$ cat src/rtl/fetch_pc_unit_pkg.sv
// rtl/fetch_pc_unit_pkg.sv - shared fetch-stage encodings, constants and helpers
package fetch_pc_unit_pkg;

    // Fetch sequencer states: BOOT lasts one cycle after reset, RUN thereafter.
    typedef enum logic {
        FETCH_BOOT = 1'b0,
        FETCH_RUN  = 1'b1
    } fetch_state_e;

    localparam logic [31:0] INSN_BYTES       = 32'd4;
    localparam logic [31:0] PC_RESET_DEFAULT = 32'h4000_0000;

    // Instructions are word aligned; low address bits of a target are discarded.
    function automatic logic [31:0] align_word(input logic [31:0] addr);
        return addr & ~(INSN_BYTES - 32'd1);
    endfunction

endpackage

$ cat src/rtl/fetch_pc_unit_perf_counter.sv
// rtl/fetch_pc_unit_perf_counter.sv - wrapping event counter with increment enable
module perf_counter #(
    parameter int CNT_W = 32
) (
    input  logic             clk,
    input  logic             rst,
    input  logic             inc,
    output logic [CNT_W-1:0] count
);

    logic [CNT_W-1:0] count_q;

    // Count one per qualifying cycle; overflow wraps silently.
    always_ff @(posedge clk or posedge rst) begin
        if (rst) begin
            count_q <= '0;
        end else if (inc) begin
            count_q <= count_q + CNT_W'(1);
        end
    end

    assign count = count_q;

endmodule

$ cat src/rtl/fetch_pc_unit.sv
// rtl/fetch_pc_unit.sv - fetch-stage PC generator with stall/kill/redirect handling
module fetch_pc_unit
    import fetch_pc_unit_pkg::*;
#(
    parameter logic [31:0] PC_RESET = PC_RESET_DEFAULT,
    parameter int          CNT_W    = 32
) (
    input  logic             clk,
    input  logic             rst,
    input  logic             stall,
    input  logic             kill,
    input  logic             redirect_valid,
    input  logic [31:0]      redirect_target,
    output logic [31:0]      imem_addr,
    output logic             imem_en,
    output logic [31:0]      if_pc,
    output logic [31:0]      if_pc_plus4,
    output logic             if_valid,
    output logic [CNT_W-1:0] cnt_fetch,
    output logic [CNT_W-1:0] cnt_stall,
    output logic [CNT_W-1:0] cnt_kill
);

    fetch_state_e state_q, state_d;
    logic [31:0]  pc_q, pc_d;
    logic         valid_q, valid_d;
    logic [31:0]  pc_plus4;
    logic         running;
    logic         redirect_take;
    logic         fetch_inc;
    logic         stall_inc;
    logic         kill_inc;

    assign running       = (state_q == FETCH_RUN);
    assign pc_plus4      = pc_q + INSN_BYTES;
    // A redirect is only honoured when the pipeline is moving; under stall it is dropped.
    assign redirect_take = running & redirect_valid & ~stall;

    // Next-PC selection: stall holds, then redirect, then sequential fetch.
    always_comb begin
        state_d = state_q;
        pc_d    = pc_q;
        valid_d = valid_q;
        case (state_q)
            FETCH_BOOT: begin
                state_d = FETCH_RUN;
                pc_d    = PC_RESET;
                valid_d = 1'b1;
            end
            FETCH_RUN: begin
                if (stall) begin
                    pc_d    = pc_q;
                    valid_d = valid_q;
                end else if (redirect_valid) begin
                    pc_d    = align_word(redirect_target);
                    valid_d = 1'b1;
                end else begin
                    pc_d    = pc_plus4;
                    valid_d = 1'b1;
                end
            end
            default: begin
                state_d = FETCH_BOOT;
                pc_d    = PC_RESET;
                valid_d = 1'b0;
            end
        endcase
    end

    // Sequencer state plus the PC/valid of the word that will be on the IMEM bus next cycle.
    always_ff @(posedge clk or posedge rst) begin
        if (rst) begin
            state_q <= FETCH_BOOT;
            pc_q    <= PC_RESET;
            valid_q <= 1'b0;
        end else begin
            state_q <= state_d;
            pc_q    <= pc_d;
            valid_q <= valid_d;
        end
    end

    // The address issued now is exactly the PC that will own the returned word.
    assign imem_addr   = pc_d;
    assign imem_en     = 1'b1;
    assign if_pc       = pc_q;
    assign if_pc_plus4 = pc_plus4;
    assign if_valid    = valid_q & ~kill & ~redirect_take;

    assign fetch_inc = if_valid & ~stall;
    assign stall_inc = running & stall;
    // Kill and redirect together still count once; a stalled word is not lost so it is not counted.
    assign kill_inc  = running & valid_q & ~stall & (kill | redirect_valid);

    perf_counter #(.CNT_W(CNT_W)) u_cnt_fetch (
        .clk   (clk),
        .rst   (rst),
        .inc   (fetch_inc),
        .count (cnt_fetch)
    );

    perf_counter #(.CNT_W(CNT_W)) u_cnt_stall (
        .clk   (clk),
        .rst   (rst),
        .inc   (stall_inc),
        .count (cnt_stall)
    );

    perf_counter #(.CNT_W(CNT_W)) u_cnt_kill (
        .clk   (clk),
        .rst   (rst),
        .inc   (kill_inc),
        .count (cnt_kill)
    );

endmodule
$ cat config.mk
export PLATFORM = ihp-sg13g2
export DESIGN_NAME = fetch_pc_unit
export DESIGN_NICKNAME = d
export VERILOG_FILES = /design/src/rtl/fetch_pc_unit_pkg.sv /design/src/rtl/fetch_pc_unit_perf_counter.sv /design/src/rtl/fetch_pc_unit.sv
export SDC_FILE = /design/constraint.sdc
export NUM_CORES = 1
export LEC_CHECK = 0
export ABC_AREA = 1
export BUFFER_PORTS_ARGS = -buffer_cell sg13g2_buf_4
export CAP_MARGIN = 0
export CORE_ASPECT_RATIO = 2
export CORE_MARGIN = 25
export CORE_UTILIZATION = 35
export CTS_CLUSTER_SIZE = 7
export DETAILED_ROUTE_END_ITERATION = 16
export PLACE_DENSITY_LB_ADDON = 0.1
export SYNTH_ARGS = -nofsm -noshare
export SYNTH_HDL_FRONTEND = slang
export SYNTH_SLANG_ARGS = --single-unit
$ cat constraint.sdc
create_clock -name clk -period 2.65 [get_ports clk]
set_input_delay 0.1325 -clock clk [delete_from_list [all_inputs] [get_ports clk]]
set_output_delay 0.1325 -clock clk [all_outputs]
set_load 0.01 [all_outputs]
* After elaboration in Yosys (flattened, before gate mapping) *
Index checks and enable logic that the tools add are counted.

operators by class
  add/subtract/negate cells = 4
  multiply operators = 0
  divide/modulo/power cells = 0
  $lt $le $gt $ge = 0
  equality and inequality tests = 1
  shift-type cells = 0
  mux-type cells = 5
  bitwise logic cells = 14
  reduce and logical (&&, ||, !) cells = 0

operator list
  kind                     number
  $add A32 B1 Y32 const B  3
  $mux W32                 2
  $pmux W32 S2             1
  $add A32 B3 Y32 const B  1
  $and A1 B1 Y1            9
  $not A1 Y1               4
  $ne A2 B2 Y1 const B     1
  $pmux W1 S2              1
  $mux W1                  1
  $or A1 B1 Y1             1

storage, ports and cells
  bits in registers = 130
  latch bits = 0
  bits in writable memories = 0
  bits in read-only memories = 0
  memories = 0

* Depth between registers and ports, before layout *
Gate-level depths: netlist of the first run.

  depth after elaboration = 5
  depth in mapped cells = 16
  gate-level depth less buffers = 16

* Modules after synthesis *
A second synthesis of the first run with hierarchy kept.

unflattened totals
  cell total of the unflattened synthesis = 683
  area, all modules = 11390.7 um^2

by module, submodules not included
  module         instances  cells each  area an instance (um^2)  sequential area each (um^2)
  perf_counter   3          136         2558.3                   1567.6
  fetch_pc_unit  1          275         3715.8                   1665.6

* Least setup slack after synthesis of the first run *
Ideal clock, no wire load.

  kind = reg-to-reg
  start = reg pc_q[2], in the netlist if_pc[2]
  end = reg pc_q[27], in the netlist if_pc[27]
  data arrival time = 2083 ps
  setup slack = 435 ps
  stages on the path, launching flop included = 14
  period minus slack after synthesis = 2215 ps
  cells stage by stage = dfrbpq_1 nand2_2 nor3_2 nand4_1 nor3_2 nand4_1 nor3_2 nand4_1 nor3_2 nand4_1 o21ai_1 nor2b_1 nand2_1 nand3_1

on the way
  cells in the longest elaborated chain, start to end = 4

ends and longest elaborated chain
  item                    line                 source
  from (decl)             fetch_pc_unit.sv:25  logic [31:0] pc_q, pc_d;
  from (signal assigned)  fetch_pc_unit.sv:78  pc_q <= pc_d;
  $add A32 B3 Y32         fetch_pc_unit.sv:35  assign pc_plus4 = pc_q + INSN_BYTES;
  via if_pc_plus4[27]     fetch_pc_unit.sv:17  output logic [31:0] if_pc_plus4,
  $mux W32                fetch_pc_unit.sv:54  end else if (redirect_valid) begin
  $mux W32                fetch_pc_unit.sv:51  if (stall) begin
  $pmux W32 S2            fetch_pc_unit.sv:44  case (state_q)
  via imem_addr[27]       fetch_pc_unit.sv:14  output logic [31:0] imem_addr,

The timed path passes the listed nets, and every way through them passes these cells.
A chain may end at the register's enable or synchronous reset.

* Worst setup path after layout of the first run *
  start = reg pc_q[5], in the netlist if_pc[5]
  end = out imem_addr[27]

on the way
  cells in the longest elaborated chain, start to end = 4

ends and longest elaborated chain
  item             line
  $add A32 B3 Y32  fetch_pc_unit.sv:35
  $mux W32         fetch_pc_unit.sv:54
  $mux W32         fetch_pc_unit.sv:51
  $pmux W32 S2     fetch_pc_unit.sv:44
  to (decl)        fetch_pc_unit.sv:14

Every way passes these cells.

==> impl_results.md, run 1 <==
* Status: complete, but fails checks
* Violated checks: fanout limit
* Final clock period utilization by the worst path at 0.9859
* Synthesis warning total at 1
* Number of remaining DRC errors at 0
* Boundary pin count at about 230
* Routed wl Metal3 at between 10 and 15 mm
* Initial antenna violation count at 0
* Portion of synthesized cell area occupied by the leading cell type at 0.5618
* Max-cap violation count at 0
* # fillers at around 1700
* Total number of clock tree sinks at 130
* Area of the mapped netlist at approximately 11000 um^2
* Number of different library cells in the post-synthesis netlist at 25
* Total clock buffers created by CTS at 49
* Iter 0 DRT Violations at approximately 270
* Starting Density at 0.3586
* First-pass GRT wire length at ~45 mm
* Die span in x at about 180 um
* Routing usage on Metal4 at 0
* Routed vias at approximately 5600
* Cell types with the largest area share after synthesis: dfrbpq_1 56%, xnor2_1 9.5%, nand2_1 8.6%
* Std-Cell Core Area at ~32000 um^2
* Worst ir drop on vdd at about 7.8 mV
* GRT Metal2 Usage at 0.1839
* Setup Skew at about 7.2 ps
* Setup TNS Final at 0 ps
* Final hold violation count at 0
* Startpoint Class: flip-flop
* Clk root buf: buf_8
* Number of max-fanout violations in the final report at 1
* Level count of the clock H-tree at 5
* Layout-stage area growth over the synthesis result at 52.30%
* Highest achievable clock rate at 0.3828 GHz
* Routed wire per std cell at ~29 um
* NumNets Final at around 1100
* # diodes at 0
* Post-DP HPWL at ~25 mm
* Metal4 wire length at 162 um
* Worst-path maximum fanout at 4
* Clock latency on the worst-skew pair at between 300 and 400 ps
* RD Place Congestion at 0.6083
* Port-buffer cells at ~230
* Overall power consumption at 6.185 mW
* Most used flip-flop cell after synthesis: dfrbpq_1
* CP required at around 2500 ps
* Average size of a mapped cell at between 15 and 20 um^2
* Final Setup Violations at 0
* Via count of the first global-routing pass at a little under 6000
* DRT Pass-1 Iters at 4
* Antenna Nets Post-Route at 0
* Overall overflow remaining after global route at 0
* Post-layout utilization of the core at 0.5461
* Final Critical Period at between 2000 and 3000 ps
* Global Route Usage Sum at 0.07629
* Crit path capture type: output port
* Category of the most critical setup path: flip-flop to output port
* Share of the yosys chip area belonging to registers at 0.5618
* Unrepaired setup endpoints after global routing: yes
* Leak Pwr at 1048 nW
* GRT Metal3 Usage at 0.1265
* Busiest layer in global routing: Metal2
* Largest net degree at the start of global routing at 17
* Slew Viols, Final at 0
* Sum of routed wire segments on Metal2 at between 15 and 20 mm
* Number of flip-flops and latches in the synthesized netlist at 130
* Maximum buffer depth of the clock tree at 3
* CTS clk-pin slew, worst paths at 20 ps
* Vias per Instance at 5.349
* Transition time at the pin with the least slew margin at 516.3 ps
* Die Height at ~300 um
* Routed WL at roughly 31 mm
* Share of layout cells above drive strength 1 at 0.2963
* Power per cell area at around 360 nW/um^2
* Worst endpoint data arrival time at 2480 ps
* Die Area at 53980 um^2
* Num rows at 66
* Synthesized netlist cell count at between 600 and 700
* # Taps at 0
* Slew HR at 0.7941
* Worst min-delay path class: primary input to flip-flop
* Cell accounting for the most synthesized area: dfrbpq_1
* TritonCTS clock tree: done
-- layout make-up --
cell class / count / area, um^2 / area share
Sequential cell: 130 / 6376 / 0.3693
Multi-Input combinational cell: 452 / 4500 / 0.2606
Timing Repair Buffer: 346 / 4467 / 0.2587
Clock buffer: 49 / 1504 / 0.08712
Inverter: 72 / 393.7 / 0.02280
Tie cell: 2 / 14.52 / 0.0008407
Clock inverter: 2 / 10.89 / 0.0006305
-- registers in the layout, summed over array words and instances (netlist names) --
name and cells:
running 1, u_cnt_kill.count 32, if_pc 32, u_cnt_stall.count 32
valid_q 1, u_cnt_fetch.count 32
-- worst paths after layout --
path / to / slack (ps) / depth (start not counted) / start
worst min register to register: u_cnt_fetch.count[31] / 290 / 1 / u_cnt_fetch.count[31]
worst max-delay path: imem_addr[27] / 40 / 17 / if_pc[5]
worst min-delay path: if_pc[30] / 20 / 4 / redirect_target[30]
min in group asynchronous: u_cnt_fetch.count[3] / 180 / 2 / rst
worst max register to register: if_pc[30] / 110 / 24 / if_pc[5]
max in group asynchronous: u_cnt_stall.count[2] / 1660 / 6 / rst
-- placed cells by master (no fill, tap or decap), types with 27 or more instances in the layout --
cell type | Yosys | final
inv_1 | 72 | 73
buf_4 | 0 | 221
xnor2_1 | 74 | 74
xor2_1 | 27 | 27
nor2_1 | 59 | 59
buf_1 | 15 | 83
buf_8 | 0 | 39
nand3_1 | 55 | 55
dfrbpq_1 | 130 | 126
nand2_1 | 135 | 128
-- cells in the mapped netlist, drive strengths merged, types with 7 or more instances --
| library cell | instances |
|---|---|
| dfrbpq | 130 |
| nor4 | 7 |
| a21oi | 11 |
| xnor2 | 74 |
| inv | 72 |
| nand2 | 136 |
| nand4 | 16 |
| nand3 | 55 |
| nor2 | 59 |
| xor2 | 27 |
| buf | 17 |
| nor2b | 21 |
| nor3 | 25 |
-- logic make-up (layout without fill, tap and decap cells) --
group           count (synthesis)  in the layout  synth area share
compound gates                 19             19           0.01583
xor+xnor                      101            101            0.1293
buf+inv                        89            469           0.04578
flops                         130            130            0.5618
other cells                     1              2         0.0006402
simple gates                  332            332            0.2466
-- power breakdown --
part | switching, mW | internal, mW | total (mW)
Combinational | 0.307 | 0.380 | 0.687
Sequential | 0.125 | 2.87 | 2.99
Clock | 0.717 | 1.79 | 2.51
-- routing by layer --
layer	vias to the layer above	part of all wire
Metal5	-	0
Metal4	0	0.0053
Metal3	48	0.47
Metal2	2569	0.52
Metal1	3016	-
-- per-stage QoR --
stage | hold WS, ps | area [um^2] | setup slack [ps] | std cells
after floorplan | 281.2 | 11340 | 87.28 | 673
after global placement | 273.4 | 14830 | 176.5 | 927
after detailed placement | 279.1 | 14830 | 60.80 | 927
after CTS | 6.014 | 17090 | -51.70 | 1046
after global routing | 6.263 | 17270 | -177.7 | 1053
final | 18.27 | 17270 | 37.41 | 1053
-- what timing repair did --
action,4_1_cts,5_1_grt
hold buffers,25,1
hold endpoints to repair,25,1
pin swaps,12,14
setup buffers,44,14
gates resized for setup,6,23
endpoints found under the setup margin,19,24
-- worst max-delay path, stage by stage, from the launching register on --
cell      delay, ps
dfrbpq_2        190
inv_1            40
nor3_2          100
nand4_1         110
buf_2           110
nor3_2           90
nand4_1         170
nor3_2          140
buf_2           120
nand4_1         160
nor3_2          140
nand4_1         170
buf_1           110
o21ai_1         100
nor2b_2         140
nand2_1          50
nand3_1          60
buf_4           110
(Power assumes the default switching activity.)
==> run 2: changes to the inputs <==
--- a/config.mk
+++ b/config.mk
@@ -11,6 +11,7 @@
 export CORE_ASPECT_RATIO = 2
 export CORE_MARGIN = 25
 export CORE_UTILIZATION = 35
+export CTS_BUF_LIST = sg13g2_buf_4
 export CTS_CLUSTER_SIZE = 7
 export DETAILED_ROUTE_END_ITERATION = 16
 export PLACE_DENSITY_LB_ADDON = 0.1
==> run 2 against run 1 <==
Against the previous run:
- the flow finishes with violations (fanout limit, setup timing)
- hold slack improved by 23 ps
- register-to-register slack improved by 120 ps
- fmax fell by 1.6%
- critical path depth did not move
- final cell count barely moved
- wire length rose by 0.50%
- critical path type unchanged
- critical endpoint unchanged
- largest power group unchanged
==> impl_results.md, run 2 (synthesized netlist as in run 1, its figures left out) <==
* Unrepaired setup endpoints after global routing: yes
* Maximum buffer depth of the clock tree at 3 (unchanged)
* CP required at 2520 ps (about the same)
* Clock latency on the worst-skew pair at 380 ps (about the same)
* Most common cell after layout, fill and taps aside: buf_4
* Worst endpoint data arrival time at 2520 ps (+40 ps)
* Share of layout cells above drive strength 1 at 0.2951 (-0.001230)
* Placement-stage cell area at 14830 um^2 (unchanged)
* Number of cells on the worst hold path at 3 (-1)
* Register-to-register setup slack at 230 ps (+120 ps)
* Total clock buffers created by CTS at 49 (unchanged)
* Via count of the first global-routing pass at 5950 (+0.47%)
* Final Setup Violations at 1 (+1)
* NumNets Final at 1091 (+0.092%)
* Category of the most critical setup path: flip-flop to output port
* Overall overflow remaining after global route at 0 (unchanged)
* Metal4 wire length at 283 um (+75%)
* Final Critical Period at 2656 ps (+42.98 ps)
* Clk root buf: buf_4
* Count of placed standard cells in the final layout, fillers left out at 1054 (+0.095%)
* Layout-stage area growth over the synthesis result at 45.60%
* Boundary pin count at 231 (unchanged)
* Area taken by multi-input logic gates at 4500 um^2 (unchanged)
* Area taken by flip-flops and latches at 6376 um^2 (unchanged)
* Initial antenna violation count at 0 (unchanged)
* TritonCTS clock tree: done
* Highest achievable clock rate at 0.3766 GHz (-1.6%)
* Starting Density at 0.3586 (unchanged)
* Antenna Nets Post-Route at 0 (unchanged)
* Std-Cell Core Area at 31610 um^2 (unchanged)
* Sum of routed wire segments on Metal2 at 15.81 mm (-0.82%)
* Largest net degree at the start of global routing at 17 (unchanged)
* Worst ir drop on vdd at 4.443 mV (-43%)
* Post-layout utilization of the core at 0.5221 (-0.02405)
* Slew HR at 0.7947 (about the same)
* Startpoint Class: flip-flop
* Post-DP HPWL at 24.56 mm (unchanged)
* Die span in x at 177.3 um (unchanged)
* Number of max-fanout violations in the final report at 1 (unchanged)
* Worst Reg2Reg Path Length in Cells at 21 (-13%)
* Leak Pwr at 1069 nW (+2.0%)
* Violated checks: fanout limit, setup timing
* Non-Filler Cell Area, Final at 16510 um^2 (-4.4%)
* Status: complete, but fails checks
* Slew Viols, Final at 0 (unchanged)
* Routed WL at 30.80 mm (+0.50%)
* Die Height at 304.5 um (unchanged)
* RD Place Congestion at 0.6083 (unchanged)
* Die Area at 53980 um^2 (unchanged)
* Placed Instances at 927 (unchanged)
* Power per cell area at 294.6 nW/um^2 (-18%)
* Routed vias at 5707 (+1.3%)
* Hold_sp: stall
* CTS clk-pin slew, worst paths at 40 ps (+20 ps)
* Crit Reg-Reg Startpoint: if_pc[2]
* Commonest non-fill, non-tap cells in the layout: 270 x buf_4, 128 x nand2_1, 126 x dfrbpq_1, 82 x buf_1, 74 x xnor2_1
* Routed wire per std cell at 29.22 um (+0.41%)
* Level count of the clock H-tree at 5 (unchanged)
* Final clock period utilization by the worst path at 1.002 (+0.01622)
* # diodes at 0 (unchanged)
* # fillers at 1777 (+3.2%)
* Setup TNS Final at -5.566 ps (-5.566 ps)
* Worst Hold Endpoint: u_cnt_fetch.count[0]
* Routed wl Metal3 at 14.66 mm (+0.80%)
* Setup WS post-layout at -5.566 ps (-42.98 ps)
* Hold slack at 41.03 ps (+22.76 ps)
* Port-buffer cells at 227 (unchanged)
* Iter 0 DRT Violations at 251 (-6.7%)
* Crit path capture type: output port
* End of the worst register-to-register path: if_pc[30]
* Setup Skew at 11.48 ps (+4.259 ps)
* Start point of the critical path: if_pc[2]
* Final hold violation count at 0 (unchanged)
* DRT Pass-1 Iters at 4 (unchanged)
* Transition time at the pin with the least slew margin at 514.8 ps (-1.471 ps)
* Worst min-delay path class: primary input to flip-flop
* Total number of clock tree sinks at 130 (unchanged)
* Vias per Instance at 5.415 (+1.2%)
* Worst-path maximum fanout at 2 (-2)
* Number of remaining DRC errors at 0 (unchanged)
* Global Route Usage Sum at 0.07633 (about the same)
* Max-cap violation count at 0 (unchanged)
* First-pass GRT wire length at 45.56 mm (+0.40%)
* Num rows at 66 (unchanged)
* # Taps at 0 (unchanged)
-- run 2: worst max-delay path by stage --
stage | end
global placement | imem_addr[29]
finish | imem_addr[27]
detailed placement | imem_addr[30]
global route | imem_addr[30]
CTS | imem_addr[27]
floorplan | if_pc[0]
-- run 2: metal layers --
layer | vias up | share of wire | track usage
Metal1 | 3007 | - | -
Metal2 | 2630 | 0.51 | 0.1824
Metal3 | 67 | 0.48 | 0.1278
Metal4 | 3 | 0.0092 | 0
Metal5 | - | 0.0016 | 0
-- run 2: report_power, final --
group / internal (mW) / switching, mW
registers: 2.86 / 0.124
logic: 0.383 / 0.309
clock network: 0.675 / 0.510
-- run 2: worst max-delay path, cell delays in order (launching register included) --
cell and delay (ps):
dfrbpq_2 190, nand2_2 60, nor3_2 100, nand4_1 110
buf_2 110, nor3_2 110, nand4_1 170, nor3_2 140
buf_2 110, nand4_1 160, nor3_2 130, nand4_1 160
buf_1 120, o21ai_1 110, nor2b_2 140, nand2_1 50
nand3_1 60, buf_4 100
-- run 2: final cells by class --
type,instances,share of cell area
clock buffer,49,0.04309
clock inverter,2,0.0006596
inverter,72,0.02385
multi-input combinational,452,0.2726
sequential,130,0.3863
tie,2,0.0008794
timing repair buffer,347,0.2726
-- run 2: through the flow --
stage / total power, mW / worst slack, ps
2_1_floorplan: 3.238 / 87.28
3_3_place_gp: 3.651 / 176.5
3_5_place_dp: 3.667 / 60.80
4_1_cts: 4.898 / -68.95
5_1_grt: 5.071 / -236.4
6_report: 4.862 / -5.566
-- run 2: repair_timing --
action	4_1_cts	5_1_grt
gates resized for setup	9	19
setup buffers	45	18
pin swaps	11	14
setup endpoints to repair	20	24
hold buffers	29	0
hold endpoints to repair	29	0
==> run 3: changes to the inputs <==
--- a/config.mk
+++ b/config.mk
@@ -11,7 +11,7 @@
 export CORE_ASPECT_RATIO = 2
 export CORE_MARGIN = 25
 export CORE_UTILIZATION = 35
-export CTS_BUF_LIST = sg13g2_buf_4
+export CTS_BUF_LIST = sg13g2_buf_4 sg13g2_buf_8
 export CTS_CLUSTER_SIZE = 7
 export DETAILED_ROUTE_END_ITERATION = 16
 export PLACE_DENSITY_LB_ADDON = 0.1
==> run 3 against run 2 <==
Against the previous run:
- the flow finishes with violations (fanout limit)
- core utilization fell by 0.86 points
- first-iteration DRC count rose by 11%
- register-to-register slack improved by 50 ps
- sequential power barely moved
- total power rose by 16%
- global-route usage fell by 0.14 points
- wire length fell by 2.0%
- count of clock-buffer cells in the layout did not move
- hold slack improved by 19 ps
- sequential share of layout area rose by 0.64 points
- final cell count fell by 5.2%
- largest cell class unchanged
- highest routed layer is now Metal4
==> impl_results.md, run 3 (synthesized netlist as in run 1, its figures left out) <==
* Share of layout cells above drive strength 1 at 0.3023 (+0.007236)
* Port-buffer cells at 227 (unchanged)
* Power per cell area at 347.8 nW/um^2 (+18%)
* # diodes at 0 (unchanged)
* NumNets Final at 1036 (-5.0%)
* Placement-stage worst setup slack at 60.80 ps (unchanged)
* Total number of clock tree sinks at 130 (unchanged)
* Relative contribution of sequential cells to total power at 0.530 (-0.084)
* Final Critical Period at 2584 ps (-71.38 ps)
* Category of the most critical setup path: flip-flop to output port
* Crit path largest cell delay at 220 ps (+30 ps)
* Status: complete, but fails checks
* Clk root buf: buf_8
* Busiest layer in global routing: Metal2
* Final clock period utilization by the worst path at 0.9752 (-0.02693)
* Layout-stage area growth over the synthesis result at 43.20%
* Clock latency on the worst-skew pair at 300 ps (-80 ps)
* Antenna Nets Post-Route at 0 (unchanged)
* Cell repeated most along the worst path: nor3_2
* Most common cell after layout, fill and taps aside: buf_4
* Via count of the first global-routing pass at 5688 (-4.4%)
* Worst min-delay path class: primary input to flip-flop
* Number of max-fanout violations in the final report at 1 (unchanged)
* Post-CTS Hold Fix Bufs at 0 (-100%)
* Vias per Instance at 5.466 (+0.96%)
* RD Place Congestion at 0.6083 (unchanged)
* Maximum buffer depth of the clock tree at 3 (unchanged)
* Worst path buffer plus inverter count at 5 (+1)
* Die Height at 304.5 um (unchanged)
* First-pass GRT wire length at 44.34 mm (-2.7%)
* # Taps at 0 (unchanged)
* Startpoint Class: flip-flop
* Worst endpoint data arrival time at 2450 ps (-70 ps)
* CTS clk-pin slew, worst paths at 20 ps (-20 ps)
* Overall overflow remaining after global route at 0 (unchanged)
* Placed Instances at 927 (unchanged)
* Number of remaining DRC errors at 0 (unchanged)
* Unrepaired setup endpoints after global routing: yes
* Hold slack at 59.56 ps (+18.52 ps)
* Logic depth of the worst setup path including buffers at 17 (unchanged)
* Power dissipated by switching net loads at 1.073 mW (+14%)
* Routed WL at 30.18 mm (-2.0%)
* Non-Filler Cell Area, Final at 16230 um^2 (-1.6%)
* Leak Pwr at 1088 nW (+1.8%)
* Post-DP HPWL at 24.56 mm (unchanged)
* Starting Density at 0.3586 (unchanged)
* Die Area at 53980 um^2 (unchanged)
* Ordered cell list for the critical path: inv_1 > nor3_2 > nand4_1 > buf_2 > nor3_2 > nand4_1 > nor3_2 > buf_2 > nand4_1 > nor3_2 > nand4_1 > nor3_2 > buf_1 > nor2b_2 > nand2_1 > nand3_1 > buf_4
* Setup Skew at 8.637 ps (-2.844 ps)
* Worst Reg2Reg Path Length in Cells at 15 (-29%)
* Transition time at the pin with the least slew margin at 527.9 ps (+13.09 ps)
* Routed wire per std cell at 30.21 um (+3.4%)
* Initial antenna violation count at 0 (unchanged)
* GRT Metal3 Usage at 0.1262 (-0.001556)
* DRT Pass-1 Iters at 4 (unchanged)
* Switching part of the total power at 0.1901 (-0.004049)
* Global Route Usage Sum at 0.07490 (-0.001431)
* Die span in x at 177.3 um (unchanged)
* Setup WS post-layout at 65.81 ps (+71.38 ps)
* Final hold violation count at 0 (unchanged)
* CP required at 2520 ps (about the same)
* GRT Metal2 Usage at 0.1779 (-0.004474)
* Part of the total power dissipated in combinational logic at 0.116 (-0.026)
* Cell-internal power at 4.572 mW (+17%)
* Slew HR at 0.7895 (-0.005222)
* Slew Viols, Final at 0 (unchanged)
* Worst ir drop on vdd at 11.64 mV (+160%)
* Master of the slowest instance on the critical path: nand4_1
* Largest net degree at the start of global routing at 17 (unchanged)
* Boundary pin count at 231 (unchanged)
* Crit path capture type: output port
* Max-cap violation count at 0 (unchanged)
* Count of placed standard cells in the final layout, fillers left out at 999 (-5.2%)
* Level count of the clock H-tree at 5 (unchanged)
* Clock network fraction of design power at 0.354 (+0.110)
* Placement-stage cell area at 14830 um^2 (unchanged)
* Setup TNS Final at 0 ps (+5.566 ps)
* Iter 0 DRT Violations at 279 (+11%)
* Final Setup Violations at 0 (-1)
* Routed vias at 5461 (-4.3%)
* TritonCTS clock tree: done
* Worst-path maximum fanout at 4 (+2)
* Highest achievable clock rate at 0.3870 GHz (+2.8%)
* Cell family with the largest share of critical-path delay: simple AND/OR/NAND/NOR gates
* Routing usage on Metal4 at 0 (unchanged)
* Total clock buffers created by CTS at 49 (unchanged)
* Violated checks: fanout limit
* Num rows at 66 (unchanged)
* Number of cells on the worst hold path at 3 (unchanged)
* Std-Cell Core Area at 31610 um^2 (unchanged)
* Commonest non-fill, non-tap cells in the layout: 224 x buf_4, 131 x nand2_1, 127 x dfrbpq_1, 74 x inv_1, 74 x xnor2_1
## run 3: cell count changes in the layout (fill, tap and decap cells not counted), moves of 3 or more
cell / previous run / this run
buf_4: 270 / 224
buf_8: 6 / 52
nand2_2: 8 / 5
nand2_1: 128 / 131
buf_1: 82 / 59
buf_2: 9 / 6
dlygate4sd3_1: 29 / 0
## run 3: what timing repair did
item,CTS,global route
gates cloned,0,0
pin swaps,5,9
setup endpoints to repair,17,14
resized for setup,4,12
setup buffers,9,13
## run 3: power by group through the flow
stage	clock, mW	combinational (mW)	sequential, mW
after floorplan	0	0.209	3.03
after global placement	0	0.643	3.01
after detailed placement	0	0.650	3.02
after CTS	2.02	0.666	2.99
after global routing	2.13	0.715	3.01
final	2.00	0.655	2.99
## run 3: layer usage
layer,share of wire,wire length [um],up-vias
Metal1,-,-,2902
Metal2,0.52,15580,2515
Metal3,0.48,14480,44
Metal4,0.0040,120,0
Metal5,0,0,-
## run 3: stage by stage
step	util	power (mW)
final	0.5135	5.647
after global routing	0.5135	5.854
after CTS	0.5086	5.683
after detailed placement	0.4692	3.667
after global placement	0.4692	3.651
after floorplan	-	3.238
## run 3: worst reg2reg max path, delay by kind of cell (launching register included)
kind | cells | stage delay [ps]
XOR/XNOR | 1 | 110
flip-flops | 1 | 230
AND/OR/NAND/NOR | 14 | 1900
## run 3: cell type report
type / count / area [um^2]
inverter: 72 / 391.9
clock buffer: 49 / 1156
multi-input combinational: 452 / 4482
tie: 2 / 14.52
clock inverter: 2 / 10.89
fill: 1799 / 15380
sequential: 130 / 6374
timing repair buffer: 292 / 3805
## run 3: path summary, 6_finish.rpt
kind / from / to / slack, ps
setup / recovery: if_pc[5] / imem_addr[27] / 70
hold / removal: redirect_target[2] / if_pc[2] / 60
setup reg to reg: u_cnt_kill.count[0] / u_cnt_kill.count[20] / 280
hold reg to reg: u_cnt_fetch.count[31] / u_cnt_fetch.count[31] / 290
max in group asynchronous: rst / u_cnt_stall.count[2] / 1590
min in group asynchronous: rst / u_cnt_fetch.count[3] / 240
